<file path="src/rtl/rotation_ctrl_if.sv">
// Button inputs and display-mux control outputs of rotation_ctrl.
// master = stimulus/button side, slave = the controller itself.
interface rotation_ctrl_if;
    logic btn_run;
    logic btn_dir;
    logic en;
    logic cw;
    logic run_pulse;
    logic dir_pulse;
    logic run_db;
    logic dir_db;

    modport master (
        output btn_run, btn_dir,
        input  en, cw, run_pulse, dir_pulse, run_db, dir_db
    );

    modport slave (
        input  btn_run, btn_dir,
        output en, cw, run_pulse, dir_pulse, run_db, dir_db
    );
endinterface

</file>
<file path="src/rtl/rotation_ctrl.sv">
// Run/pause and direction button conditioning: sync, debounce, press-edge toggle of en/cw.
// Press to pulse/toggle: 2**DB_N+4 clk edges after the raw rise; release clears db in the same time.
module rotation_ctrl #(
    parameter int DB_N = 20
) (
    input  logic             clk,
    input  logic             rst,
    rotation_ctrl_if.slave   bus
);

    typedef enum logic [1:0] {LOW, CHK_H, HIGH, CHK_L} db_state_e;

    localparam logic [DB_N-1:0] CNT_MAX = '1;

    // Index 0 = run button, index 1 = direction button.
    logic [1:0]       sync1_q;
    logic [1:0]       sync2_q;
    logic [1:0]       s_q;
    db_state_e        state_q [2];
    db_state_e        state_d [2];
    logic [DB_N-1:0]  cnt_q   [2];
    logic [DB_N-1:0]  cnt_d   [2];
    logic [1:0]       pulse_q;
    logic [1:0]       pulse_d;
    logic             en_q;
    logic             en_d;
    logic             cw_q;
    logic             cw_d;

    always_ff @(posedge clk or negedge rst) begin
        if (!rst) begin
            sync1_q <= '0;
            sync2_q <= '0;
            s_q     <= '0;
            pulse_q <= '0;
            en_q    <= 1'b0;
            cw_q    <= 1'b1;
            for (int i = 0; i < 2; i++) begin
                state_q[i] <= LOW;
                cnt_q[i]   <= '0;
            end
        end else begin
            sync1_q <= {bus.btn_dir, bus.btn_run};
            sync2_q <= sync1_q;
            s_q     <= sync2_q;
            pulse_q <= pulse_d;
            en_q    <= en_d;
            cw_q    <= cw_d;
            for (int i = 0; i < 2; i++) begin
                state_q[i] <= state_d[i];
                cnt_q[i]   <= cnt_d[i];
            end
        end
    end

    // The counter exits its check state at terminal count, so it never wraps.
    always_comb begin
        pulse_d = '0;
        for (int i = 0; i < 2; i++) begin
            state_d[i] = state_q[i];
            cnt_d[i]   = cnt_q[i];
            case (state_q[i])
                LOW: begin
                    if (s_q[i]) begin
                        state_d[i] = CHK_H;
                        cnt_d[i]   = '0;
                    end
                end
                CHK_H: begin
                    if (!s_q[i]) begin
                        state_d[i] = LOW;
                    end else if (cnt_q[i] == CNT_MAX) begin
                        state_d[i] = HIGH;
                        pulse_d[i] = 1'b1;
                    end else begin
                        cnt_d[i] = cnt_q[i] + 1'b1;
                    end
                end
                HIGH: begin
                    if (!s_q[i]) begin
                        state_d[i] = CHK_L;
                        cnt_d[i]   = '0;
                    end
                end
                CHK_L: begin
                    if (s_q[i]) begin
                        state_d[i] = HIGH;
                    end else if (cnt_q[i] == CNT_MAX) begin
                        state_d[i] = LOW;
                    end else begin
                        cnt_d[i] = cnt_q[i] + 1'b1;
                    end
                end
                default: state_d[i] = LOW;
            endcase
        end
        en_d = en_q ^ pulse_d[0];
        cw_d = cw_q ^ pulse_d[1];
    end

    assign bus.en        = en_q;
    assign bus.cw        = cw_q;
    assign bus.run_pulse = pulse_q[0];
    assign bus.dir_pulse = pulse_q[1];
    assign bus.run_db    = (state_q[0] == HIGH) || (state_q[0] == CHK_L);
    assign bus.dir_db    = (state_q[1] == HIGH) || (state_q[1] == CHK_L);

endmodule

</file>
<file path="src/flat_wrapper.sv">
// flat-port wrapper written by rule: the top's interface ports become plain ports
module rotation_ctrl_flat 
#(
    parameter int DB_N = 20
)
  (clk, rst, bus_btn_run, bus_btn_dir, bus_en, bus_cw, bus_run_pulse, bus_dir_pulse, bus_run_db, bus_dir_db);
  rotation_ctrl_if bus_i ();
  input  logic clk;
  input  logic rst;
  input wire logic [$bits(bus_i.btn_run)-1:0] bus_btn_run;
  input wire logic [$bits(bus_i.btn_dir)-1:0] bus_btn_dir;
  output wire logic [$bits(bus_i.en)-1:0] bus_en;
  output wire logic [$bits(bus_i.cw)-1:0] bus_cw;
  output wire logic [$bits(bus_i.run_pulse)-1:0] bus_run_pulse;
  output wire logic [$bits(bus_i.dir_pulse)-1:0] bus_dir_pulse;
  output wire logic [$bits(bus_i.run_db)-1:0] bus_run_db;
  output wire logic [$bits(bus_i.dir_db)-1:0] bus_dir_db;
  assign bus_i.btn_run = bus_btn_run;
  assign bus_i.btn_dir = bus_btn_dir;
  assign bus_en = bus_i.en;
  assign bus_cw = bus_i.cw;
  assign bus_run_pulse = bus_i.run_pulse;
  assign bus_dir_pulse = bus_i.dir_pulse;
  assign bus_run_db = bus_i.run_db;
  assign bus_dir_db = bus_i.dir_db;
  rotation_ctrl #(.DB_N(DB_N)) u_core (.clk(clk), .rst(rst), .bus(bus_i));
endmodule
</file>
<file path="config.mk">
export PLATFORM = asap7
export DESIGN_NAME = rotation_ctrl_flat
export DESIGN_NICKNAME = d
export VERILOG_FILES = /design/src/rtl/rotation_ctrl_if.sv /design/src/rtl/rotation_ctrl.sv /design/src/flat_wrapper.sv
export SDC_FILE = /design/constraint.sdc
export NUM_CORES = 1
export LEC_CHECK = 0
export BUFFER_PORTS_ARGS = -buffer_cell BUFx2_ASAP7_75t_R
export CELL_PAD_IN_SITES_DETAIL_PLACEMENT = 1
export CELL_PAD_IN_SITES_GLOBAL_PLACEMENT = 1
export CORE_MARGIN = 1.2
export CORE_UTILIZATION = 23
export CORNER = BC
export CTS_CLUSTER_SIZE = 40
export DETAILED_ROUTE_END_ITERATION = 10
export HOLD_SLACK_MARGIN = 12.0
export PLACE_DENSITY = 0.54
export SLEW_MARGIN = 25
export SYNTH_ARGS = -nofsm -noshare
export SYNTH_HDL_FRONTEND = slang
export SYNTH_SLANG_ARGS = --single-unit
export TNS_END_PERCENT = 5
</file>
<file path="constraint.sdc">
# times in ps, capacitances in fF
create_clock -name clk -period 310 [get_ports clk]
set_clock_uncertainty 15 [all_clocks]
set_input_delay 0 -clock clk [delete_from_list [all_inputs] [get_ports clk]]
set_output_delay 0 -clock clk [all_outputs]
set_load 5 [all_outputs]
</file>
==> flow_summary.ini, run 1 <==
[die]
rows = 49
die_width_um = 15.9
ios = 10
initial_core_util_pct = 23.6
die_area_um2 = 253
fp.dieH_um = 15.9
core_um2 = 178

[cells_and_area]
fillCellCount = 926
fin_util_pct = 27.6
antenna_cells = 0
fin_area_um2 = 49.0
drive_above_1_share_pct = 24.3
multi_input_area_um2 = 18.7
fin_nets = 353
seq_area_um2 = 20.5
area_growth_pct = 16.8
final-instance-count-excl-fill = 448

[synth]
yosys_warnings = 1
synth_area_leaders = DFFASRHQNx1, OAI21x1, OR3x1, OR4x1, INVx1
ys_ff_latch = 54
synthArstFlopShare_pct = 100
synth.distinct_cells = 36
avgSynthCellArea_um2 = 0.156
synthCells = 270
synth_top_area_share_pct = 48.7
synth_top_area_cell = DFFASRHQNx1
dominantRegCellSynth = DFFASRHQNx1
yosysSeqAreaShare_pct = 48.8
syn_area_um2 = 42.0

[detailed_routing]
routed_wl_um = 779
antenna_left = 0
via_per_inst = 6.20
via_count = 2776
drt_pass1_iterations = 3
avgRoutedWirePerCell_um = 1.74
drt_iter0_drc = 72
drc = 0

[pwr]
swShare_pct = 36.4
p_leak_nw = 20.8
power_switching_mw = 0.151
clkPwrFrac_pct = 36.6
power_density_nw_per_um2 = 8450
p_comb_share_pct = 16.0
p_seq_share_pct = 47.4
internal-power_mw = 0.264
max-vdd-ir-drop_mv = 2.60

[placed_design]
dpl.hpwl_um = 533
io_buffer_count = 9
gp_congestion = 0.519
place_area_um2 = 46.8
dpl.cell_count = 422

[cts]
post_cts_resized = 0
cts_hold_buf = 18
tritoncts = done
clock-sinks = 54
cts_buffers = 5
root_buffer = BUFx4
cts_max_level = 2
cts_buffer_depth = 2
post-cts-setup-buffers = 0
cts.clk_slew.worst_paths_ps = 24
clock_latency_ps = 46

[setup_path]
crit_family = simple AND/OR/NAND/NOR gates
reg2reg_depth = 6
cp_slowest_cell = DFFASRHQNx1
worst-path-buf-inv = 1
crit_chain = OR4x1 -> BUFx3 -> OR4x1 -> AOI211x1 -> XNOR2x2 -> AND2x4
cp-start-kind = flop
slowest_delay_ps = 61
path_class = reg2reg
worstSetupEndpointType = flop
cp.required_ps = 328
cpMostUsedCell = OR4x1
crit_fanout = 9
arrival_ps = 274
path_depth = 6

[hold_path]
hold_path_class = reg2reg
hold-path-cell-count = 1

[sta]
fmax_ghz = 3.91
rsz0062_at_grt = no
setup_viol = 0
tightest_slew_ps = 183
finalHoldViolCount = 0
max-slew-margin-rel_pct = 42.8
finalCritPeriodShare_pct = 82.6
finalCriticalPeriod_ps = 256
final.setup.tns_ps = 0
drv_slew = 0

[run]
cap_viol_max_count = 0

[global_routing]
grt_max_degree = 55
overflow = 0
grt_pass1_vias = 2635
track_usage_pct = 3.93
grt_first_pass_wirelength_um = 1290

[status]
outcome = complete, no violations
==> routing by layer <==
metal  global-route usage [%]  wire (um)  vias up
M7                          0          0        -
M6                          0          0        0
M5                      0.608          8        0
M4                       1.14         26       11
M3                       8.24        407       57
M2                       8.99        335     1652
M1                          -          -     1056
==> state kept, by name, summed over array words and instances (netlist names) <==
| signal | count |
|---|---|
| u_core.cnt_q | 40 |
| u_core.state_q | 4 |
| u_core.pulse_q | 2 |
| u_core.s_q | 2 |
| u_core.sync1_q | 2 |
| u_core.sync2_q | 2 |
| u_core.bus.cw | 1 |
| u_core.bus.en | 1 |
==> Yosys cell counts (3+ instances only) <==
cell type,n
OR4x1,16
NAND2x1,7
OA21x2,11
BUFx2,4
AO21x1,11
OR2x2,8
OR3x1,19
OAI21x1,25
AND3x1,10
AND2x2,5
XOR2x2,3
BUFx6f,6
NOR2x1,8
OR5x1,10
XNOR2x2,5
DFFASRHQNx1,54
OA211x2,3
AOI21x1,10
INVx1,29
==> per-stage QoR <==
stage                     setup WS, ps  total power, mW  hold slack [ps]
after floorplan                   82.1            0.256            -40.8
after global routing              46.2            0.432             13.7
final                             54.0            0.414             13.5
after detailed placement          57.1            0.263            -13.9
after global placement            56.7            0.262            -13.9
after CTS                         54.2            0.420             14.5
==> final timing paths <==
kind,start,to,slack [ps]
setup / recovery,u_core.cnt_q[21],u_core.cnt_q[38],54
hold / removal,u_core.sync1_q[1],u_core.sync2_q[1],13
setup reg to reg,u_core.cnt_q[21],u_core.cnt_q[38],54
hold reg to reg,u_core.sync1_q[1],u_core.sync2_q[1],13
max in group asynchronous,rst,u_core.bus.cw,204
min in group asynchronous,rst,u_core.cnt_q[2],19
==> area by class of cell <==
class,count,share of cell area (%)
clock buffers,6,1.40
clock inverters,2,0.416
inverters,31,2.88
multi-input cells,172,38.2
flip-flops and latches,54,41.7
well taps,98,5.83
tie cells,54,4.82
repair buffers,31,4.73
==> worst reg2reg max path: stages, from the launching register on <==
cell	delay [ps]
DFFASRHQNx1	61
OR4x1	42
BUFx3	25
OR4x1	41
AOI211x1	20
XNOR2x2	25
AND2x4	13
==> kinds of logic after synthesis <==
group	Yosys count	synth area share, %
DFF	54	48.8
and+or+nand+nor	95	22.9
other	1	0.104
buffers and inverters	43	6.56
AOI/OAI and AO/OA	69	18.6
xor gates and xnor gates	8	3.06
==> placed cells by master, fill, tap and decap left out, types with 3 or more instances in the layout <==
cell / Yosys / layout
OR5x1: 10 / 10
OAI21x1: 25 / 25
OA21x2: 11 / 11
TIEHIx1: 1 / 54
AO21x1: 11 / 11
INVx1: 29 / 29
AND3x1: 10 / 10
NAND2x1: 7 / 7
OA211x2: 3 / 3
DFFASRHQNx1: 54 / 54
XOR2x2: 3 / 3
BUFx3: 2 / 4
OR4x1: 16 / 16
BUFx2: 4 / 27
XNOR2x2: 5 / 5
AND2x2: 5 / 5
NOR2x1: 8 / 8
AOI21x1: 10 / 10
BUFx4: 0 / 5
OR3x1: 19 / 19
OR2x2: 8 / 8
==> power groups by stage <==
stage	clock, mW	combinational (mW)	sequential, mW
after floorplan	0	0.0594	0.196
after global placement	0	0.0609	0.201
after detailed placement	0	0.0617	0.201
after CTS	0.157	0.0664	0.196
after global routing	0.164	0.0705	0.198
final	0.152	0.0664	0.196
No activity file was read; power rests on OpenSTA's default activity.
==> inputs of run 2 (changes only) <==
- ABC_AREA: not set -> 1
- PLACE_DENSITY: 0.54 -> 0.56
- clock period: 310 -> 215 ps (I/O delays scaled with it)
==> flow_summary.ini, run 2 <==
[setup_path]
arrival_ps = 226
cp-start-kind = flop
worstReg2RegEnd = u_core.cnt_q[6]
reg2reg_depth = 7
cp.required_ps = 233
worstSetupEndpointType = flop
crit_fanout = 8
r2r-start = u_core.cnt_q[13]
path_class = reg2reg
r2r_slack_ps = 6

[pwr]
p_comb_share_pct = 19.7
power_mw = 0.571
max-vdd-ir-drop_mv = 2.74
swShare_pct = 36.4
clkPwrFrac_pct = 37.3
power_switching_mw = 0.208
power_density_nw_per_um2 = 8980
p_seq_share_pct = 42.9
p_leak_nw = 34.3
internal-power_mw = 0.363

[die]
ios = 10
fp.dieH_um = 17.2
core_um2 = 214
die_area_um2 = 295
rows = 54
die_width_um = 17.2
initial_core_util_pct = 23.5

[cells_and_area]
area_growth_pct = 26.7
top_register = u_core.cnt_q
layout_common_cells = NOR2x1, BUFx3, DFFASRHQNx1, TIEHIx1, INVx1
largest_reg_flops = 40
fin_util_pct = 29.7
layout_commonest_cell = NOR2x1
fillCellCount = 1176
drive_above_1_share_pct = 32.2
top_regs = u_core.cnt_q (40), u_core.state_q (4)
antenna_cells = 0
fin_nets = 513

[placed_design]
gp_congestion = 0.521
io_buffer_count = 9
dpl.hpwl_um = 745
dp_slack_ps = 5.98

[sta]
setup_viol = 0
holdWs_ps = 12.1
tightest_slew_ps = 105
final.setup.tns_ps = 0
finalCriticalPeriod_ps = 209
max-slew-margin-rel_pct = 67.2
fin_ws_ps = 6.41
drv_slew = 0
finalHoldViolCount = 0
rsz0062_at_grt = yes
finalCritPeriodShare_pct = 97.0
fmax_ghz = 4.79

[cts]
tritoncts = done
cts.clk_slew.worst_paths_ps = 24
cts_buffer_depth = 2
root_buffer = BUFx4
clock_latency_ps = 47
cts_max_level = 2
cts_buffers = 5
clock-sinks = 54

[global_routing]
grt_max_degree = 31
overflow = 0
track_usage_pct = 4.27
grt_first_pass_wirelength_um = 1660
grt_pass1_vias = 3483

[detailed_routing]
drt_iter0_drc = 50
routed_wl_um = 980
via_count = 3409
via_per_inst = 5.52
drc = 0
avgRoutedWirePerCell_um = 1.59
antenna_left = 0
drt_pass1_iterations = 2

[synth]
synth.distinct_cells = 25
syn_area_um2 = 50.2
synthTopCellsByCount = NOR2x1, DFFASRHQNx1, INVx1
synth_top_area_share_pct = 40.8
synthArstFlopShare_pct = 100
synthCells = 364
avgSynthCellArea_um2 = 0.138
synth_area_leaders = DFFASRHQNx1, NOR2x1, OAI21x1, NAND2x1, XOR2x2
yosysSeqAreaShare_pct = 40.8
synth_most_common_cell = NOR2x1
yosys_warnings = 1
synth_top_area_cell = DFFASRHQNx1
ys_ff_latch = 54
dominantRegCellSynth = DFFASRHQNx1

[run]
cap_viol_max_count = 0

[hold_path]
whs_endpoint = u_core.s_q[1]
hp-start = u_core.sync2_q[1]
hold_path_class = reg2reg
hold-path-cell-count = 1

[status]
outcome = complete, no violations
run 2: cell count changes after synthesis, sizes merged, moves of 6 or more:
cell and delta:
OR4 -17, AO21 +14, NAND3 +7, NAND2 +22, AND4 +6, OR5 -10, XOR2 +11, OR3 -21
AND2 +14, NOR2 +70, INV +13, AOI21 +6, OAI21 +6
run 2: cell families (layout without fill, tap and decap cells):
family                 after synthesis  in the layout  synth area share, %
AO/OA/AOI/OAI                       78             78                 16.5
flip-flops                          54             54                 40.8
buffers and inverters               52            145                 5.72
AND/OR/NAND/NOR                    160            160                 30.9
XOR/XNOR                            19             19                 6.07
other                                1             54               0.0871
run 2: routing by layer:
| metal | vias up | wire length, um | GRT usage (%) |
|---|---|---|---|
| M7 | - | 0 | 0 |
| M6 | 0 | 0 | 0 |
| M5 | 0 | 15 | 0.922 |
| M4 | 17 | 39 | 1.06 |
| M3 | 65 | 492 | 8.73 |
| M2 | 1940 | 433 | 9.98 |
| M1 | 1387 | - | - |
run 2: how the worst max path moves through the flow:
stage / from / end / slack, ps / cells past startpoint
4_1_cts: u_core.cnt_q[1] / u_core.cnt_q[16] / 3 / 9
3_5_place_dp: u_core.cnt_q[1] / u_core.cnt_q[16] / 6 / 9
3_3_place_gp: u_core.cnt_q[22] / u_core.cnt_q[38] / 9 / 9
5_1_grt: u_core.cnt_q[13] / u_core.cnt_q[6] / -1 / 7
6_report: u_core.cnt_q[13] / u_core.cnt_q[6] / 6 / 7
2_1_floorplan: u_core.cnt_q[20] / u_core.cnt_q[38] / -8 / 9
run 2: area by class of cell:
cell class / count / area [um2] / area share [%]
Clock buffer: 6 / 0.685 / 1.08
Tap cell: 108 / 3.15 / 4.95
Multi-Input combinational cell: 257 / 26.9 / 42.3
Clock inverter: 2 / 0.146 / 0.229
Tie cell: 54 / 2.36 / 3.71
Sequential cell: 54 / 20.5 / 32.2
Timing Repair Buffer: 93 / 7.90 / 12.4
Inverter: 44 / 2.01 / 3.16
run 2: repair_timing:
action / CTS / global route
resized for setup: 0 / 2
hold endpoints to repair: 56 / 0
hold buffers: 21 / 0
setup buffers: 0 / 3
setup endpoints to repair: 0 / 6
run 2: critical path: stages, from the launching register on:
cell and delay [ps]:
DFFASRHQNx1 54, NOR2x1 15, AND4x1 29, NAND2x1 11, OAI21x1 25, BUFx3 28
NAND2x1 11, OAI21x1 7
run 2: metrics by stage:
stage	cells	area, um2
after floorplan	417	52.6
after global placement	586	60.9
after detailed placement	586	60.9
after CTS	615	63.3
after global routing	618	63.6
final	618	63.6
run 2: power by group through the flow:
stage	clock network [mW]	registers (mW)	logic [mW]
CTS	0.222	0.245	0.113
finish	0.213	0.245	0.113
detailed placement	0	0.253	0.104
global placement	0	0.253	0.103
floorplan	0	0.257	0.0702
global route	0.232	0.246	0.120
==> inputs of run 3 (changes only) <==
- PLACE_DENSITY: 0.56 -> 0.55
- clock period: 215 -> 250 ps (I/O delays scaled with it)
==> flow_summary.ini, run 3 (same netlist as run 2, synthesis figures left out) <==
[pwr]
p_leak_nw = 28.6
internal-power_mw = 0.317
power_density_nw_per_um2 = 8280
p_comb_share_pct = 17.5
clkPwrFrac_pct = 39.5
power_switching_mw = 0.180
max-vdd-ir-drop_mv = 2.22
p_seq_share_pct = 43.0
power_mw = 0.497
swShare_pct = 36.2

[placed_design]
dp_slack_ps = 14.2
dpl.hpwl_um = 687
gp_congestion = 0.550
io_buffer_count = 9
dpl.cell_count = 547

[sta]
drv_slew = 0
finalCritPeriodShare_pct = 94.7
max-slew-margin-rel_pct = 76.4
finalCriticalPeriod_ps = 237
fmax_ghz = 4.22
setup_viol = 0
tightest_slew_ps = 75.7
holdWs_ps = 13.7
finalHoldViolCount = 0
fin_ws_ps = 13.1
rsz0062_at_grt = no
final.setup.tns_ps = 0

[die]
rows = 54
ios = 10
die_area_um2 = 295
fp.dieH_um = 17.2
die_width_um = 17.2
initial_core_util_pct = 23.5
core_um2 = 214

[setup_path]
crit_chain = NOR2x2 -> NAND2x2 -> NOR3x1 -> NAND2x1 -> OAI21x1 -> BUFx6f -> OAI21x1 -> AND2x2
cp.required_ps = 271
arrival_ps = 258
crit_fanout = 15
worstSetupEndpointType = flop
slowest_delay_ps = 56
cp_slowest_cell = DFFASRHQNx1
cp-start-kind = flop
crit_family = simple AND/OR/NAND/NOR gates
cpMostUsedCell = OAI21x1
path_class = reg2reg
worst-path-buf-inv = 1

[cells_and_area]
top_regs = u_core.cnt_q (40), u_core.state_q (4)
layout_common_cells = NOR2x1, DFFASRHQNx1, TIEHIx1
top_register = u_core.cnt_q
layout_commonest_cell = NOR2x1
largest_reg_flops = 40
seq_area_um2 = 20.5
area_growth_pct = 19.4
final-instance-count-excl-fill = 577
fillCellCount = 1133
fin_nets = 472
multi_input_area_um2 = 26.8
antenna_cells = 0
drive_above_1_share_pct = 26.0

[run]
cap_viol_max_count = 0

[detailed_routing]
drt_iter0_drc = 55
via_count = 3251
avgRoutedWirePerCell_um = 1.64
via_per_inst = 5.63
antenna_left = 0
drc = 0
routed_wl_um = 947
drt_pass1_iterations = 2

[cts]
post-cts-setup-buffers = 0
cts.clk_slew.worst_paths_ps = 23
cts_buffer_depth = 2
post_cts_resized = 0
cts_hold_buf = 22
cts_max_level = 2
clock_latency_ps = 47
root_buffer = BUFx4
cts_buffers = 5
tritoncts = done
clock-sinks = 54

[global_routing]
grt_max_degree = 38
overflow = 0
grt_first_pass_wirelength_um = 1600
grt_pass1_vias = 3303
track_usage_pct = 4.10

[status]
outcome = complete, no violations

[hold_path]
hold_path_class = in2async
## run 3: worst paths after layout
| check | endpoint | cells past startpoint | slack [ps] | start |
|---|---|---|---|---|
| max | u_core.cnt_q[16] | 8 | 13 | u_core.cnt_q[1] |
| min | u_core.bus.cw | 8 | 14 | rst |
| max reg2reg | u_core.cnt_q[16] | 8 | 13 | u_core.cnt_q[1] |
| min reg2reg | u_core.sync2_q[0] | 1 | 17 | u_core.sync1_q[0] |
| max in group asynchronous | u_core.sync2_q[1] | 9 | 158 | rst |
| min in group clk | u_core.sync2_q[0] | 1 | 17 | u_core.sync1_q[0] |
## run 3: worst reg2reg max path, stage delays in order, from the launching register on
cell	delay (ps)
DFFASRHQNx1	56
NOR2x2	19
NAND2x2	19
NOR3x1	22
NAND2x1	25
OAI21x1	20
BUFx6f	25
OAI21x1	11
AND2x2	16
## run 3: area by class of cell
class / instances / share of cell area (%)
inverter: 44 / 3.33
sequential: 54 / 34.1
timing repair buffer: 52 / 7.03
tie: 54 / 3.94
multi-input combinational: 257 / 44.8
tap: 108 / 5.25
clock buffer: 6 / 1.24
clock inverter: 2 / 0.292
## run 3: layer usage
| metal | vias to the layer above | routed length (um) | global-route usage [%] |
|---|---|---|---|
| M1 | 1305 | - | - |
| M2 | 1880 | 422 | 9.42 |
| M3 | 50 | 483 | 8.57 |
| M4 | 16 | 27 | 0.955 |
| M5 | 0 | 13 | 0.840 |
| M6 | 0 | 0 | 0 |
| M7 | - | 0 | 0 |
## run 3: stage by stage
stage                     utilization (%)  cell area [um2]
after floorplan                         -             52.5
after global placement               26.8             57.4
after detailed placement             26.8             57.4
after CTS                            28.0             60.0
after global routing                 28.0             60.0
final                                28.0             60.0
## run 3: power by group through the flow
| stage | combinational (mW) | clock, mW | sequential (mW) |
|---|---|---|---|
| 6_report | 0.0870 | 0.196 | 0.214 |
| 5_1_grt | 0.0925 | 0.213 | 0.214 |
| 4_1_cts | 0.0877 | 0.204 | 0.214 |
| 3_5_place_dp | 0.0798 | 0 | 0.220 |
| 3_3_place_gp | 0.0793 | 0 | 0.220 |
| 2_1_floorplan | 0.0600 | 0 | 0.221 |
